--- src/rtl/dpcd_lt_responder_if.sv ---
// rtl/dpcd_lt_responder_if.sv - native AUX request/response bundle between sink AUX PHY and DPCD responder
interface dpcd_lt_responder_if;
    logic        aux_transaction_vld;
    logic [1:0]  aux_cmd;
    logic [19:0] aux_address;
    logic [7:0]  aux_len;
    logic [7:0]  aux_wr_data;
    logic        aux_wr_data_vld;
    logic [7:0]  aux_rd_data;
    logic        aux_rd_data_vld;
    logic        aux_ack;
    logic        aux_nack;

    modport master (
        output aux_transaction_vld, aux_cmd, aux_address, aux_len, aux_wr_data, aux_wr_data_vld,
        input  aux_rd_data, aux_rd_data_vld, aux_ack, aux_nack
    );

    modport slave (
        input  aux_transaction_vld, aux_cmd, aux_address, aux_len, aux_wr_data, aux_wr_data_vld,
        output aux_rd_data, aux_rd_data_vld, aux_ack, aux_nack
    );
endinterface

--- src/rtl/dpcd_lt_responder.sv ---
// rtl/dpcd_lt_responder.sv - sink DPCD link-training register responder (optional LT_IRQ_EN adds hpd_irq)
module dpcd_lt_responder #(
    parameter logic [7:0] DPCD_REV       = 8'h12,
    parameter logic [7:0] MAX_LINK_RATE  = 8'h1E,
    parameter logic [2:0] MAX_LANE_COUNT = 3'd4,
    parameter logic       TPS3_SUPPORTED = 1'b1,
    parameter logic [7:0] RD_INTERVAL    = 8'h00
) (
    input  logic                 clk,
    input  logic                 rst,
    dpcd_lt_responder_if.slave   aux,
    input  logic [3:0]           phy_cr_lock,
    input  logic [3:0]           phy_eq_done,
    input  logic [3:0]           phy_symbol_lock,
    input  logic                 phy_interlane_align,
    input  logic [7:0]           phy_adj_vtg,
    input  logic [7:0]           phy_adj_pre,
    output logic [7:0]           rx_link_bw,
    output logic [1:0]           rx_lane_count,
    output logic [1:0]           rx_tps,
    output logic [7:0]           rx_vtg,
    output logic [7:0]           rx_pre
`ifdef LT_IRQ_EN
    ,
    output logic                 hpd_irq
`endif
);

    typedef enum logic [2:0] {IDLE, WR_DATA, RD_DATA, RESP_ACK, RESP_NACK} state_t;

    state_t      state_q, state_d;
    logic [19:0] addr_q, addr_d;
    logic [7:0]  cnt_q, cnt_d;
    logic [7:0]  link_bw_q, link_bw_d;
    logic [1:0]  lane_cnt_q, lane_cnt_d;
    logic [1:0]  tps_q, tps_d;
    logic [7:0]  vtg_q, vtg_d;
    logic [7:0]  pre_q, pre_d;
    logic        ack_q, ack_d;
    logic        nack_q, nack_d;
    logic        rd_vld_q, rd_vld_d;
    logic [7:0]  rd_data_q, rd_data_d;
    logic [3:0]  cr_q, cr_d, eq_q, eq_d, sym_q, sym_d;
    logic        align_q, align_d;
    logic [7:0]  adj_vtg_q, adj_vtg_d, adj_pre_q, adj_pre_d;
    logic        irq_q, irq_d;

    logic [3:0]  lane_mask;
    logic [7:0]  mask2;
    logic [3:0]  cr_m, eq_m, sym_m;
    logic [7:0]  adj_vtg_m, adj_pre_m;
    logic [19:0] rd_addr;
    logic [7:0]  rd_byte;
    logic [7:0]  wd;

    // Active-lane mask and masked status/adjust views used by register reads
    always_comb begin
        case (lane_cnt_q)
            2'b00:   lane_mask = 4'b0001;
            2'b01:   lane_mask = 4'b0011;
            default: lane_mask = 4'b1111;
        endcase
        mask2     = {{2{lane_mask[3]}}, {2{lane_mask[2]}}, {2{lane_mask[1]}}, {2{lane_mask[0]}}};
        cr_m      = cr_q & lane_mask;
        eq_m      = eq_q & lane_mask;
        sym_m     = sym_q & lane_mask;
        adj_vtg_m = adj_vtg_q & mask2;
        adj_pre_m = adj_pre_q & mask2;
    end

    // Read mux: the first byte comes straight from the request address, later bytes from the running address
    always_comb begin
        rd_addr = (state_q == IDLE) ? aux.aux_address : addr_q;
        case (rd_addr)
            20'h00000: rd_byte = DPCD_REV;
            20'h00001: rd_byte = MAX_LINK_RATE;
            20'h00002: rd_byte = {1'b0, TPS3_SUPPORTED, 3'b000, MAX_LANE_COUNT};
            20'h0000E: rd_byte = RD_INTERVAL;
            20'h00100: rd_byte = link_bw_q;
            20'h00101: rd_byte = (lane_cnt_q == 2'b00) ? 8'h01 : (lane_cnt_q == 2'b01) ? 8'h02 : 8'h04;
            20'h00102: rd_byte = {6'b0, tps_q};
            20'h00103: rd_byte = {3'b0, pre_q[1:0], 1'b0, vtg_q[1:0]};
            20'h00104: rd_byte = {3'b0, pre_q[3:2], 1'b0, vtg_q[3:2]};
            20'h00105: rd_byte = {3'b0, pre_q[5:4], 1'b0, vtg_q[5:4]};
            20'h00106: rd_byte = {3'b0, pre_q[7:6], 1'b0, vtg_q[7:6]};
            20'h00202: rd_byte = {1'b0, sym_m[1], eq_m[1], cr_m[1], 1'b0, sym_m[0], eq_m[0], cr_m[0]};
            20'h00203: rd_byte = {1'b0, sym_m[3], eq_m[3], cr_m[3], 1'b0, sym_m[2], eq_m[2], cr_m[2]};
            20'h00204: rd_byte = {7'b0, align_q};
            20'h00206: rd_byte = {adj_pre_m[3:2], adj_vtg_m[3:2], adj_pre_m[1:0], adj_vtg_m[1:0]};
            20'h00207: rd_byte = {adj_pre_m[7:6], adj_vtg_m[7:6], adj_pre_m[5:4], adj_vtg_m[5:4]};
            default:   rd_byte = 8'h00;
        endcase
    end

    // Next-state logic: request decode, byte sequencing and validated register writes
    always_comb begin
        state_d    = state_q;
        addr_d     = addr_q;
        cnt_d      = cnt_q;
        link_bw_d  = link_bw_q;
        lane_cnt_d = lane_cnt_q;
        tps_d      = tps_q;
        vtg_d      = vtg_q;
        pre_d      = pre_q;
        ack_d      = 1'b0;
        nack_d     = 1'b0;
        rd_vld_d   = 1'b0;
        rd_data_d  = rd_data_q;
        wd         = aux.aux_wr_data;
        cr_d       = phy_cr_lock;
        eq_d       = phy_eq_done;
        sym_d      = phy_symbol_lock;
        align_d    = phy_interlane_align;
        adj_vtg_d  = phy_adj_vtg;
        adj_pre_d  = phy_adj_pre;

        case (state_q)
            IDLE: begin
                if (aux.aux_transaction_vld) begin
                    if (aux.aux_cmd[1] || (aux.aux_len > 8'd15)) begin
                        state_d = RESP_NACK;
                    end else if (aux.aux_cmd == 2'b00) begin
                        addr_d  = aux.aux_address;
                        cnt_d   = aux.aux_len;
                        state_d = WR_DATA;
                    end else begin
                        addr_d    = aux.aux_address + 20'd1;
                        cnt_d     = aux.aux_len;
                        rd_vld_d  = 1'b1;
                        rd_data_d = rd_byte;
                        state_d   = (aux.aux_len == 8'd0) ? RESP_ACK : RD_DATA;
                    end
                end
            end
            WR_DATA: begin
                if (aux.aux_wr_data_vld) begin
                    case (addr_q)
                        20'h00100: begin
                            if ((wd == 8'h06 || wd == 8'h0A || wd == 8'h14 || wd == 8'h1E) && (wd <= MAX_LINK_RATE))
                                link_bw_d = wd;
                        end
                        20'h00101: begin
                            if (wd[4:0] <= {2'b00, MAX_LANE_COUNT}) begin
                                case (wd[4:0])
                                    5'd1:    lane_cnt_d = 2'b00;
                                    5'd2:    lane_cnt_d = 2'b01;
                                    5'd4:    lane_cnt_d = 2'b10;
                                    default: lane_cnt_d = lane_cnt_q;
                                endcase
                            end
                        end
                        20'h00102: begin
                            if (!(wd[1:0] == 2'b11 && !TPS3_SUPPORTED))
                                tps_d = wd[1:0];
                        end
                        20'h00103: begin vtg_d[1:0] = wd[1:0]; pre_d[1:0] = wd[4:3]; end
                        20'h00104: begin vtg_d[3:2] = wd[1:0]; pre_d[3:2] = wd[4:3]; end
                        20'h00105: begin vtg_d[5:4] = wd[1:0]; pre_d[5:4] = wd[4:3]; end
                        20'h00106: begin vtg_d[7:6] = wd[1:0]; pre_d[7:6] = wd[4:3]; end
                        default: ;
                    endcase
                    addr_d = addr_q + 20'd1;
                    cnt_d  = cnt_q - 8'd1;
                    if (cnt_q == 8'd0)
                        state_d = RESP_ACK;
                end
            end
            RD_DATA: begin
                rd_vld_d  = 1'b1;
                rd_data_d = rd_byte;
                addr_d    = addr_q + 20'd1;
                cnt_d     = cnt_q - 8'd1;
                if (cnt_q == 8'd1)
                    state_d = RESP_ACK;
            end
            RESP_ACK: begin
                ack_d   = 1'b1;
                state_d = IDLE;
            end
            RESP_NACK: begin
                nack_d  = 1'b1;
                state_d = IDLE;
            end
            default: state_d = IDLE;
        endcase
    end

    // Link-status loss detector: any active-lane lock falling while no training pattern is set
    always_comb begin
        irq_d = (tps_q == 2'b00) &&
                ((|(((cr_q & ~phy_cr_lock) | (sym_q & ~phy_symbol_lock)) & lane_mask)) ||
                 (align_q & ~phy_interlane_align));
    end

    // State and registered outputs
    always_ff @(posedge clk) begin
        if (rst) begin
            state_q    <= IDLE;
            addr_q     <= 20'd0;
            cnt_q      <= 8'd0;
            link_bw_q  <= 8'h06;
            lane_cnt_q <= 2'b00;
            tps_q      <= 2'b00;
            vtg_q      <= 8'd0;
            pre_q      <= 8'd0;
            ack_q      <= 1'b0;
            nack_q     <= 1'b0;
            rd_vld_q   <= 1'b0;
            rd_data_q  <= 8'd0;
            cr_q       <= 4'd0;
            eq_q       <= 4'd0;
            sym_q      <= 4'd0;
            align_q    <= 1'b0;
            adj_vtg_q  <= 8'd0;
            adj_pre_q  <= 8'd0;
            irq_q      <= 1'b0;
        end else begin
            state_q    <= state_d;
            addr_q     <= addr_d;
            cnt_q      <= cnt_d;
            link_bw_q  <= link_bw_d;
            lane_cnt_q <= lane_cnt_d;
            tps_q      <= tps_d;
            vtg_q      <= vtg_d;
            pre_q      <= pre_d;
            ack_q      <= ack_d;
            nack_q     <= nack_d;
            rd_vld_q   <= rd_vld_d;
            rd_data_q  <= rd_data_d;
            cr_q       <= cr_d;
            eq_q       <= eq_d;
            sym_q      <= sym_d;
            align_q    <= align_d;
            adj_vtg_q  <= adj_vtg_d;
            adj_pre_q  <= adj_pre_d;
            irq_q      <= irq_d;
        end
    end

    assign aux.aux_ack         = ack_q;
    assign aux.aux_nack        = nack_q;
    assign aux.aux_rd_data_vld = rd_vld_q;
    assign aux.aux_rd_data     = rd_data_q;
    assign rx_link_bw          = link_bw_q;
    assign rx_lane_count       = lane_cnt_q;
    assign rx_tps              = tps_q;
    assign rx_vtg              = vtg_q;
    assign rx_pre              = pre_q;
`ifdef LT_IRQ_EN
    assign hpd_irq             = irq_q;
`endif

endmodule

--- src/flat_wrapper.sv ---
// flat-port wrapper written by rule: the top's interface ports become plain ports
module dpcd_lt_responder_flat 
#(
    parameter logic [7:0] DPCD_REV       = 8'h12,
    parameter logic [7:0] MAX_LINK_RATE  = 8'h1E,
    parameter logic [2:0] MAX_LANE_COUNT = 3'd4,
    parameter logic       TPS3_SUPPORTED = 1'b1,
    parameter logic [7:0] RD_INTERVAL    = 8'h00
)
  (clk, rst, phy_cr_lock, phy_eq_done, phy_symbol_lock, phy_interlane_align, phy_adj_vtg, phy_adj_pre, rx_link_bw, rx_lane_count, rx_tps, rx_vtg, rx_pre, aux_aux_transaction_vld, aux_aux_cmd, aux_aux_address, aux_aux_len, aux_aux_wr_data, aux_aux_wr_data_vld, aux_aux_rd_data, aux_aux_rd_data_vld, aux_aux_ack, aux_aux_nack);
  dpcd_lt_responder_if aux_i ();
  input  logic clk;
  input  logic rst;
  input  logic [3:0] phy_cr_lock;
  input  logic [3:0] phy_eq_done;
  input  logic [3:0] phy_symbol_lock;
  input  logic phy_interlane_align;
  input  logic [7:0] phy_adj_vtg;
  input  logic [7:0] phy_adj_pre;
  output logic [7:0] rx_link_bw;
  output logic [1:0] rx_lane_count;
  output logic [1:0] rx_tps;
  output logic [7:0] rx_vtg;
  output logic [7:0] rx_pre;
  input wire logic [$bits(aux_i.aux_transaction_vld)-1:0] aux_aux_transaction_vld;
  input wire logic [$bits(aux_i.aux_cmd)-1:0] aux_aux_cmd;
  input wire logic [$bits(aux_i.aux_address)-1:0] aux_aux_address;
  input wire logic [$bits(aux_i.aux_len)-1:0] aux_aux_len;
  input wire logic [$bits(aux_i.aux_wr_data)-1:0] aux_aux_wr_data;
  input wire logic [$bits(aux_i.aux_wr_data_vld)-1:0] aux_aux_wr_data_vld;
  output wire logic [$bits(aux_i.aux_rd_data)-1:0] aux_aux_rd_data;
  output wire logic [$bits(aux_i.aux_rd_data_vld)-1:0] aux_aux_rd_data_vld;
  output wire logic [$bits(aux_i.aux_ack)-1:0] aux_aux_ack;
  output wire logic [$bits(aux_i.aux_nack)-1:0] aux_aux_nack;
  assign aux_i.aux_transaction_vld = aux_aux_transaction_vld;
  assign aux_i.aux_cmd = aux_aux_cmd;
  assign aux_i.aux_address = aux_aux_address;
  assign aux_i.aux_len = aux_aux_len;
  assign aux_i.aux_wr_data = aux_aux_wr_data;
  assign aux_i.aux_wr_data_vld = aux_aux_wr_data_vld;
  assign aux_aux_rd_data = aux_i.aux_rd_data;
  assign aux_aux_rd_data_vld = aux_i.aux_rd_data_vld;
  assign aux_aux_ack = aux_i.aux_ack;
  assign aux_aux_nack = aux_i.aux_nack;
  dpcd_lt_responder #(.DPCD_REV(DPCD_REV), .MAX_LINK_RATE(MAX_LINK_RATE), .MAX_LANE_COUNT(MAX_LANE_COUNT), .TPS3_SUPPORTED(TPS3_SUPPORTED), .RD_INTERVAL(RD_INTERVAL)) u_core (.clk(clk), .rst(rst), .aux(aux_i), .phy_cr_lock(phy_cr_lock), .phy_eq_done(phy_eq_done), .phy_symbol_lock(phy_symbol_lock), .phy_interlane_align(phy_interlane_align), .phy_adj_vtg(phy_adj_vtg), .phy_adj_pre(phy_adj_pre), .rx_link_bw(rx_link_bw), .rx_lane_count(rx_lane_count), .rx_tps(rx_tps), .rx_vtg(rx_vtg), .rx_pre(rx_pre));
endmodule
--- config.mk ---
export PLATFORM = asap7
export DESIGN_NAME = dpcd_lt_responder_flat
export DESIGN_NICKNAME = d
export VERILOG_FILES = /design/src/rtl/dpcd_lt_responder_if.sv /design/src/rtl/dpcd_lt_responder.sv /design/src/flat_wrapper.sv
export SDC_FILE = /design/constraint.sdc
export NUM_CORES = 1
export LEC_CHECK = 0
export BUFFER_PORTS_ARGS = -buffer_cell BUFx2_ASAP7_75t_R
export CAP_MARGIN = 0
export CORE_MARGIN = 1
export CORE_UTILIZATION = 52
export CORNER = TC
export DETAILED_ROUTE_END_ITERATION = 8
export PLACE_DENSITY = 0.79
export SLEW_MARGIN = 20
export SYNTH_ARGS = -nofsm -noshare
export SYNTH_HDL_FRONTEND = slang
export SYNTH_SLANG_ARGS = --single-unit
--- constraint.sdc ---
# times in ps, capacitances in fF
create_clock -name clk -period 360 [get_ports clk]
set_input_delay 18 -clock clk [delete_from_list [all_inputs] [get_ports clk]]
set_output_delay 18 -clock clk [all_outputs]
set_load 1 [all_outputs]
==> impl_metrics.json, run 1 <==
{
  "status": "complete, no violations",
  "cts_buffer_depth": 2,
  "slew_viol_final": 0,
  "post_drt_wl_per_cell_um": 2.23,
  "drv_cap": 0,
  "finalSetupViolCount": 0,
  "cts_sinks": 99,
  "gp_congestion": 0.619,
  "wl_um": 2240,
  "synth_area_leaders": "DFFHQNx1 34%, AND2x2 5.1%, OR3x1 4.9%",
  "htree_levels": 3,
  "cp.required_ps": 424,
  "powerDensity_nw_per_um2": 6880,
  "r2r-start": "u_core.addr_q[3]",
  "io_buffers": 109,
  "yosysUniqueCellTypes": 34,
  "clk_pin_slew_ps": 31,
  "fin_nets": 977,
  "crit_type": "reg2reg",
  "core_area_um2": 162,
  "grt_pass1_vias": 7248,
  "hold_start": "aux_aux_len[3]",
  "grt_pass1_wl_um": 3470,
  "mappedNetlistArea_um2": 85.5,
  "wirelength_m2_um": 695,
  "m4_length_um": 294,
  "die_h_um": 14.8,
  "synth_top_area_share_pct": 33.8,
  "synth_seq_area_share_pct": 33.8,
  "worstHoldPathType": "in2reg",
  "end_kind": "flip-flop",
  "syn_to_final_growth_pct": 24.2,
  "drtPass1Iterations": 4,
  "crit_fanout": 5,
  "worstMarginPinSlew_ps": 224,
  "syn-num-nets": 764,
  "wl_m3_um": 1150,
  "critPathLaunchType": "flip-flop",
  "slowest_delay_ps": 68,
  "crit_arrival_ps": 415,
  "crit_start": "u_core.addr_q[3]",
  "peakVddDrop_mv": 3.07,
  "finClkSkew_ps": 5.32,
  "hpwl_um": 1590,
  "initial_core_util_pct": 52.8,
  "grt_max_degree": 72,
  "crit_chain": "OR5x1 > OR4x1 > OR4x1 > NOR2x1 > XNOR2x2 > AO21x1 > OA211x2",
  "rsz0062_at_grt": "no",
  "dieArea_um2": 220,
  "fill_cells": 795,
  "r2r_slack_ps": 9,
  "cts-root-buf": "BUFx4",
  "cp_top_family": "simple AND/OR/NAND/NOR gates",
  "vias": 7565,
  "period_share_pct": 97.5,
  "drive_above_1_share_pct": 47.4,
  "cts_buffers": 9,
  "final_core_util_pct": 65.6,
  "ant_nets": 0,
  "max_freq_ghz": 2.85,
  "io_pins": 110,
  "dp_cells": 886,
  "overflow": 0,
  "num_rows": 47,
  "hold_viol_final": 0,
  "layout_min_cycle_time_ps": 351,
  "whs_ps": 3.17,
  "maxSlewHeadroom_pct": 30.1,
  "p_leak_nw": 102,
  "finalNonFillerCells": 1005,
  "path_buf_inv": 0,
  "yosysTopAreaCell": "DFFHQNx1",
  "final.setup.tns_ps": 0,
  "yosys_warnings": 1,
  "detail_route.vias_per_cell": 7.53,
  "layout_common_cells": "209 x BUFx2, 96 x DFFHQNx1, 76 x INVx1",
  "worstSkewPairLatency_ps": 69,
  "cts_tree": "done",
  "syn_inst": 693,
  "synth_seq_cells": 99,
  "num_antenna_cells": 0,
  "avgSynthCellArea_um2": 0.123,
  "cp_slowest_cell": "DFFHQNx1",
  "grtUsageTotal_pct": 12.6,
  "final_common_cell": "BUFx2",
  "drt_iter0_drc": 297,
  "route.detailed.drc": 0,
  "die_w_um": 14.8,
  "path_common_cell": "OR4x1"
}
==> power by group <==
part,switching [mW],internal [mW],total [mW]
clock network,0.121,0.134,0.255
logic,0.0674,0.0690,0.136
registers,0.00618,0.332,0.339
==> area by class of cell <==
class / instances / area (um2) / area share, %
multi-input combinational: 474 / 49.9 / 47.0
sequential: 99 / 28.9 / 27.2
timing repair buffer: 245 / 18.6 / 17.5
inverter: 77 / 3.38 / 3.19
tap: 94 / 2.74 / 2.58
clock buffer: 12 / 2.23 / 2.10
clock inverter: 4 / 0.379 / 0.357
==> cells in the mapped netlist <==
cell / instances
AND2x2: 50
AND3x1: 37
AND4x1: 18
AND5x1: 11
AND5x2: 1
AO21x1: 46
AO221x1: 10
AO22x1: 2
AOI211x1: 1
AOI21x1: 12
AOI221x1: 9
BUFx2: 38
BUFx3: 1
BUFx4f: 3
BUFx6f: 1
DFFHQNx1: 99
INVx1: 77
NAND2x1: 41
NAND3x1: 1
NAND3x2: 1
NOR2x1: 20
NOR3x1: 2
OA211x2: 32
OA21x2: 31
OA22x2: 6
OA33x2: 6
OAI21x1: 9
OAI22x1: 6
OR2x2: 15
OR3x1: 48
OR4x1: 24
OR5x1: 13
XNOR2x2: 14
XOR2x2: 8
==> registers in the layout, summed over array words and instances, names as in the netlist <==
name and count:
u_core.state_q 3, u_core.aux.aux_nack 1, u_core.aux.aux_rd_data_vld 1, u_core.eq_q 4, u_core.rx_vtg 8, u_core.cnt_q 8
u_core.sym_q 4, u_core.adj_pre_q 8, u_core.aux.aux_rd_data 8, u_core.adj_vtg_q 8, u_core.aux.aux_ack 1, u_core.rx_pre 8
u_core.rx_lane_count 2, u_core.rx_link_bw 8, u_core.align_q 1, u_core.cr_q 4, u_core.rx_tps 2, u_core.addr_q 20
==> stage by stage <==
step / total power [mW] / cell area, um2 / worst slack, ps
5_1_grt: 0.744 / 106 / 0.146
3_5_place_dp: 0.467 / 95.9 / 6.02
6_report: 0.730 / 106 / 8.98
3_3_place_gp: 0.465 / 95.9 / 14.1
2_1_floorplan: 0.437 / 85.5 / 7.73
4_1_cts: 0.723 / 106 / 0.311
==> worst min-delay path, stage by stage <==
cell,delay (ps)
BUFx2,15
BUFx2,19
AOI21x1,11
OAI22x1,8
AND2x2,18
==> repair_timing <==
| item | CTS | global route |
|---|---|---|
| endpoints found under the setup margin | 1 | 18 |
| endpoints found under the hold margin | 59 | 1 |
| pin swaps | 0 | 1 |
| resized for setup | 1 | 5 |
| setup buffers | 0 | 3 |
| hold buffers | 99 | 1 |
==> kinds of logic (layout without fill, tap and decap cells) <==
family	after synthesis	count (layout)	share of synthesized area, %
buf+inv	120	338	7.87
compound gates	170	170	23.1
xor+xnor	22	22	4.13
flops	99	99	33.8
simple gates	282	282	31.1
==> per-layer routing <==
metal,global-route usage [%],part of all wire [%]
M2,26.0,31
M3,27.5,51
M4,3.58,13
M5,4.04,4.6
M6,0,0
M7,0,0
==> worst paths after layout <==
kind | to | depth (start not counted)
max | u_core.addr_q[18] | 7
min | u_core.cnt_q[3] | 5
min reg2reg | u_core.aux.aux_rd_data[4] | 1
max reg2reg | u_core.addr_q[18] | 7
Note: power is estimated with default switching activity, not from simulation.
==> run 2: changes to the inputs <==
Settings changed: CELL_PAD_IN_SITES_DETAIL_PLACEMENT set to 1, CELL_PAD_IN_SITES_GLOBAL_PLACEMENT set to 1, CORE_UTILIZATION 52 to 40, PLACE_DENSITY 0.79 to not set, PLACE_DENSITY_LB_ADDON set to 0.1.
==> run 2 against run 1 <==
Via count is 1.3% lower; maximum frequency decreased by 0.22%; die area increased by 26%; routed wire length increased by 12%; setup slack lost 0.76 ps; clock-buffer cell count down 2; non-clock buffer count rose by 8; sequential share of layout area fell by 0.19 points; clock power is 22% lower; core utilization decreased by 14 points; largest cell class unchanged; highest routed layer is now M7.
==> impl_metrics.json, run 2 (synthesized netlist as in run 1, its figures left out) <==
{
  "grt_pass1_wl_um": 3840,
  "clk_pin_slew_ps": 32,
  "layout_min_cycle_time_ps": 352,
  "num_antenna_cells": 0,
  "slew_viol_final": 0,
  "grt_pass1_vias": 7341,
  "grtUsageTotal_pct": 10.9,
  "final.setup.tns_ps": 0,
  "maxSlewHeadroom_pct": 53.7,
  "route.detailed.drc": 0,
  "io_buffers": 109,
  "cp.required_ps": 414,
  "hold_viol_final": 0,
  "cts_sinks": 99,
  "drt_iter0_drc": 239,
  "layout_common_cells": "213 x BUFx2, 99 x DFFHQNx1, 76 x INVx1",
  "gp_congestion": 0.631,
  "r2r_slack_ps": 8,
  "die_h_um": 16.6,
  "max_freq_ghz": 2.84,
  "post-route-cell-area_um2": 107,
  "detail_route.vias_per_cell": 7.28,
  "cts_buffer_depth": 2,
  "worstSkewPairLatency_ps": 70,
  "worstHoldPathType": "in2reg",
  "syn_to_final_growth_pct": 24.9,
  "hpwl_um": 1830,
  "post_drt_wl_per_cell_um": 2.46,
  "die_w_um": 16.6,
  "dieArea_um2": 276,
  "peakVddDrop_mv": 1.87,
  "finClkSkew_ps": 6.24,
  "critPathLaunchType": "flip-flop",
  "rsz0062_at_grt": "no",
  "htree_levels": 3,
  "pre_cts_slack_ps": 2.53,
  "p_leak_nw": 102,
  "final_common_cell": "BUFx2",
  "fin_nets": 985,
  "layout_setup_ws_ps": 8.21,
  "cts_tree": "done",
  "end_kind": "flip-flop",
  "wirelength_m2_um": 954,
  "vias": 7464,
  "cts_buffers": 9,
  "period_share_pct": 97.7,
  "powerDensity_nw_per_um2": 6310,
  "drive_above_1_share_pct": 47.7,
  "status": "complete, no violations",
  "placed_cell_area_um2": 96.4,
  "power_mw": 0.674,
  "overflow": 0,
  "m4_length_um": 151,
  "drtPass1Iterations": 4,
  "finalSetupViolCount": 0,
  "io_pins": 110,
  "grt_max_degree": 40,
  "wl_um": 2520,
  "core_area_um2": 209,
  "largest_reg_flops": 20,
  "worstMarginPinSlew_ps": 148,
  "ant_nets": 0,
  "initial_core_util_pct": 41.0,
  "reg2reg_depth": 8,
  "top_layer_used": "M7",
  "crit_fanout": 9,
  "crit_type": "reg2reg",
  "cts-root-buf": "BUFx4",
  "min_path_cells": 4,
  "largest_register": "u_core.addr_q",
  "crit_arrival_ps": 406,
  "num_rows": 53,
  "wl_m3_um": 1310,
  "drv_cap": 0
}
-- run 2: repair_timing --
item | in CTS | in global routing
hold buffers | 103 | 1
endpoints found under the setup margin | 3 | 13
setup buffers | 1 | 4
pin swaps | 1 | 1
cloned | 0 | 0
hold endpoints to repair | 61 | 1
resized for setup | 2 | 3
-- run 2: metal layers --
metal,vias to the layer above,GRT usage (%)
M7,-,0.204
M6,2,0
M5,2,3.68
M4,88,1.93
M3,435,23.8
M2,4013,22.9
M1,2924,-
-- run 2: final timing paths --
check / to / startpoint
setup reg to reg: u_core.aux.aux_rd_data[6] / u_core.state_q[1]
hold / removal: u_core.addr_q[17] / aux_aux_address[17]
setup / recovery: u_core.aux.aux_rd_data[6] / u_core.state_q[1]
hold reg to reg: u_core.aux.aux_rd_data[5] / u_core.aux.aux_rd_data[5]
-- run 2: layout make-up --
| type | count | area [um2] |
|---|---|---|
| clock buffers | 10 | 1.12 |
| clock inverters | 6 | 1.09 |
| fillers | 1513 | 102 |
| inverters | 77 | 3.38 |
| multi-input cells | 474 | 49.9 |
| flip-flops and latches | 99 | 28.9 |
| well taps | 106 | 3.09 |
| repair buffers | 253 | 19.2 |
-- run 2: stage by stage --
step / instances / util, % / hold WS, ps
2_1_floorplan: 693 / - / 24.0
5_1_grt: 1025 / 51.1 / 2.78
3_3_place_gp: 900 / 46.2 / 40.7
6_report: 1025 / 51.1 / 5.73
4_1_cts: 1020 / 50.9 / 1.68
3_5_place_dp: 900 / 46.2 / 40.9
-- run 2: power by group --
group / switching, mW / internal, mW / total [mW] / leakage, nW
Combinational: 0.0684 / 0.0695 / 0.138 / 77.5
Clock: 0.129 / 0.0690 / 0.198 / 2.24
Sequential: 0.00593 / 0.332 / 0.338 / 21.9
Total: 0.203 / 0.471 / 0.674 / 102
-- run 2: worst max-delay path, stage by stage (launching register included) --
cell and delay (ps):
DFFHQNx1 75, NAND3x2 41, BUFx4f 32, AND3x1 32, OAI21x1 14, OR4x1 47
OA33x2 43, OA211x2 39, AOI221x1 16
==> run 3: changes to the inputs <==
Settings changed: CORE_UTILIZATION 40 to 41, CTS_BUF_LIST set to BUFx8_ASAP7_75t_R.
==> run 3 against run 2 <==
Critical path type unchanged; non-clock buffer count shrank 47; die area shrank 2.2%; clock power grew 16%; highest routed layer is now M5; clock-buffer cell count shrank 1; sequential power is essentially flat; core utilization shrank 0.55 points; maximum frequency shrank 0.12%; cell count shrank 4.6%; worst hold slack lost 1.9 ps; via count shrank 3.5%; clock skew shrank 1.6 ps; critical path depth grew 2.
==> impl_metrics.json, run 3 (synthesized netlist as in run 1, its figures left out) <==
{
  "hold_viol_final": 0,
  "grtUsageTotal_pct": 10.8,
  "p_comb_share_pct": 18.5,
  "drtPass1Iterations": 4,
  "layout_common_cells": "169 x BUFx2, 96 x DFFHQNx1, 76 x INVx1",
  "end_kind": "flip-flop",
  "layout_setup_ws_ps": 7.80,
  "hold_start": "aux_aux_len[2]",
  "top_layer_used": "M5",
  "cell_internal_pwr_mw": 0.496,
  "maxSlewHeadroom_pct": 61.9,
  "dieArea_um2": 270,
  "drive_above_1_share_pct": 45.1,
  "cts_buffer_depth": 2,
  "final_common_cell": "BUFx2",
  "detail_route.vias_per_cell": 7.36,
  "peakVddDrop_mv": 2.08,
  "m4_length_um": 145,
  "whs_ps": 3.81,
  "num_rows": 53,
  "cp.required_ps": 403,
  "io_buffers": 109,
  "finalNonFillerCells": 978,
  "status": "complete, no violations",
  "power.net_switching_mw": 0.203,
  "vias": 7202,
  "regToRegEndpoint": "u_core.addr_q[8]",
  "worstSkewPairLatency_ps": 58,
  "die_w_um": 16.4,
  "cp_num_cells": 10,
  "clk_pin_slew_ps": 21,
  "crit_chain": "BUFx3 > INVx1 > AND3x1 > BUFx3 > NOR2x1 > BUFx6f > OR4x1 > OA21x2 > OA22x2 > NOR2x1",
  "cp_top_family": "simple AND/OR/NAND/NOR gates",
  "cts-root-buf": "BUFx8",
  "gp_congestion": 0.625,
  "post-route-cell-area_um2": 104,
  "grt_pass1_vias": 7158,
  "path_buf_inv": 4,
  "ant_nets": 0,
  "grt_pass1_wl_um": 3650,
  "io_pins": 110,
  "pre_cts_slack_ps": 3.80,
  "overflow": 0,
  "cts_buffers": 9,
  "r2r_slack_ps": 8,
  "largest_reg_flops": 20,
  "initial_core_util_pct": 41.6,
  "dp_cells": 901,
  "finClkSkew_ps": 4.66,
  "holdPathEnd": "u_core.cnt_q[2]",
  "num_antenna_cells": 0,
  "rsz0062_at_grt": "no",
  "crit_type": "reg2reg",
  "r2r-start": "u_core.state_q[0]",
  "wirelength_m2_um": 906,
  "wl_um": 2360,
  "period_share_pct": 97.8,
  "crit_arrival_ps": 396,
  "cts_tree": "done",
  "powerDensity_nw_per_um2": 6720,
  "cp_slowest_cell": "DFFHQNx2",
  "seqPwrFrac_pct": 48.6,
  "wl_m3_um": 1210,
  "power_mw": 0.699,
  "route.detailed.drc": 0,
  "core_area_um2": 206,
  "hpwl_um": 1790,
  "worstHoldPathType": "in2reg",
  "reg2reg_depth": 10,
  "syn_to_final_growth_pct": 21.7,
  "p_leak_nw": 99.3,
  "min_path_cells": 4,
  "slowest_delay_ps": 75,
  "fin_nets": 938,
  "layout_min_cycle_time_ps": 352,
  "die_h_um": 16.4,
  "final.setup.tns_ps": 0,
  "max_freq_ghz": 2.84,
  "worstMarginPinSlew_ps": 122,
  "grt_max_degree": 42,
  "placed_cell_area_um2": 96.5,
  "switching_share_pct": 29.1,
  "clock_power_share_pct": 32.9,
  "post_drt_wl_per_cell_um": 2.42,
  "final_core_util_pct": 50.6,
  "finalSetupViolCount": 0,
  "cts_sinks": 99,
  "drt_iter0_drc": 209,
  "htree_levels": 3,
  "drv_cap": 0,
  "largest_register": "u_core.addr_q",
  "slew_viol_final": 0,
  "crit_fanout": 28,
  "critPathLaunchType": "flip-flop"
}
run 3: changes by cell type in the layout (fill, tap and decap cells not counted), moves of 3 or more:
cell | previous run | this run
BUFx8 | 0 | 9
BUFx4 | 9 | 0
DFFHQNx2 | 0 | 3
DFFHQNx1 | 99 | 96
BUFx2 | 213 | 169
BUFx3 | 37 | 32
BUFx6f | 1 | 4
run 3: how the worst max path moves through the flow:
| stage | startpoint | end | slack, ps |
|---|---|---|---|
| after floorplan | u_core.state_q[0] | u_core.rx_link_bw[3] | 8 |
| after global placement | u_core.state_q[0] | u_core.aux.aux_rd_data[1] | 10 |
| after detailed placement | u_core.state_q[2] | u_core.aux.aux_rd_data[1] | 4 |
| after CTS | u_core.state_q[1] | u_core.aux.aux_rd_data[1] | 5 |
| after global routing | u_core.state_q[0] | u_core.addr_q[18] | 0.2 |
| final | u_core.state_q[0] | u_core.addr_q[8] | 8 |
run 3: area by class of cell:
class	instances	area [um2]
clock inverters	7	1.17
fillers	1434	102
repair buffers	206	16.0
multi-input cells	474	49.9
flip-flops and latches	99	28.9
clock buffers	9	1.57
inverters	77	3.38
well taps	106	3.09
run 3: per-layer routing:
metal / GRT usage (%) / up-vias
M2: 23.1 / 3935
M1: - / 2830
M6: 0 / 0
M3: 23.1 / 351
M7: 0 / -
M4: 2.23 / 86
M5: 3.78 / 0
run 3: timing repair:
action | 4_1_cts | 5_1_grt
setup endpoints to repair | 1 | 18
hold buffers | 60 | 0
setup buffers | 0 | 1
endpoints found under the hold margin | 31 | 0
resized for setup | 2 | 5
pin swaps | 0 | 1
run 3: worst register-to-register path, delay by kind of cell, from the launching register on:
family | cells | stage delay (ps)
and+or+nand+nor | 4 | 117
buffers and inverters | 4 | 102
DFF | 1 | 75
AOI/OAI and AO/OA | 2 | 46
run 3: power by group through the flow:
stage / sequential (mW) / clock, mW / combinational [mW]
after floorplan: 0.351 / 0 / 0.0856
after global placement: 0.352 / 0 / 0.115
after detailed placement: 0.352 / 0 / 0.116
after CTS: 0.340 / 0.232 / 0.128
after global routing: 0.340 / 0.241 / 0.136
final: 0.339 / 0.230 / 0.130
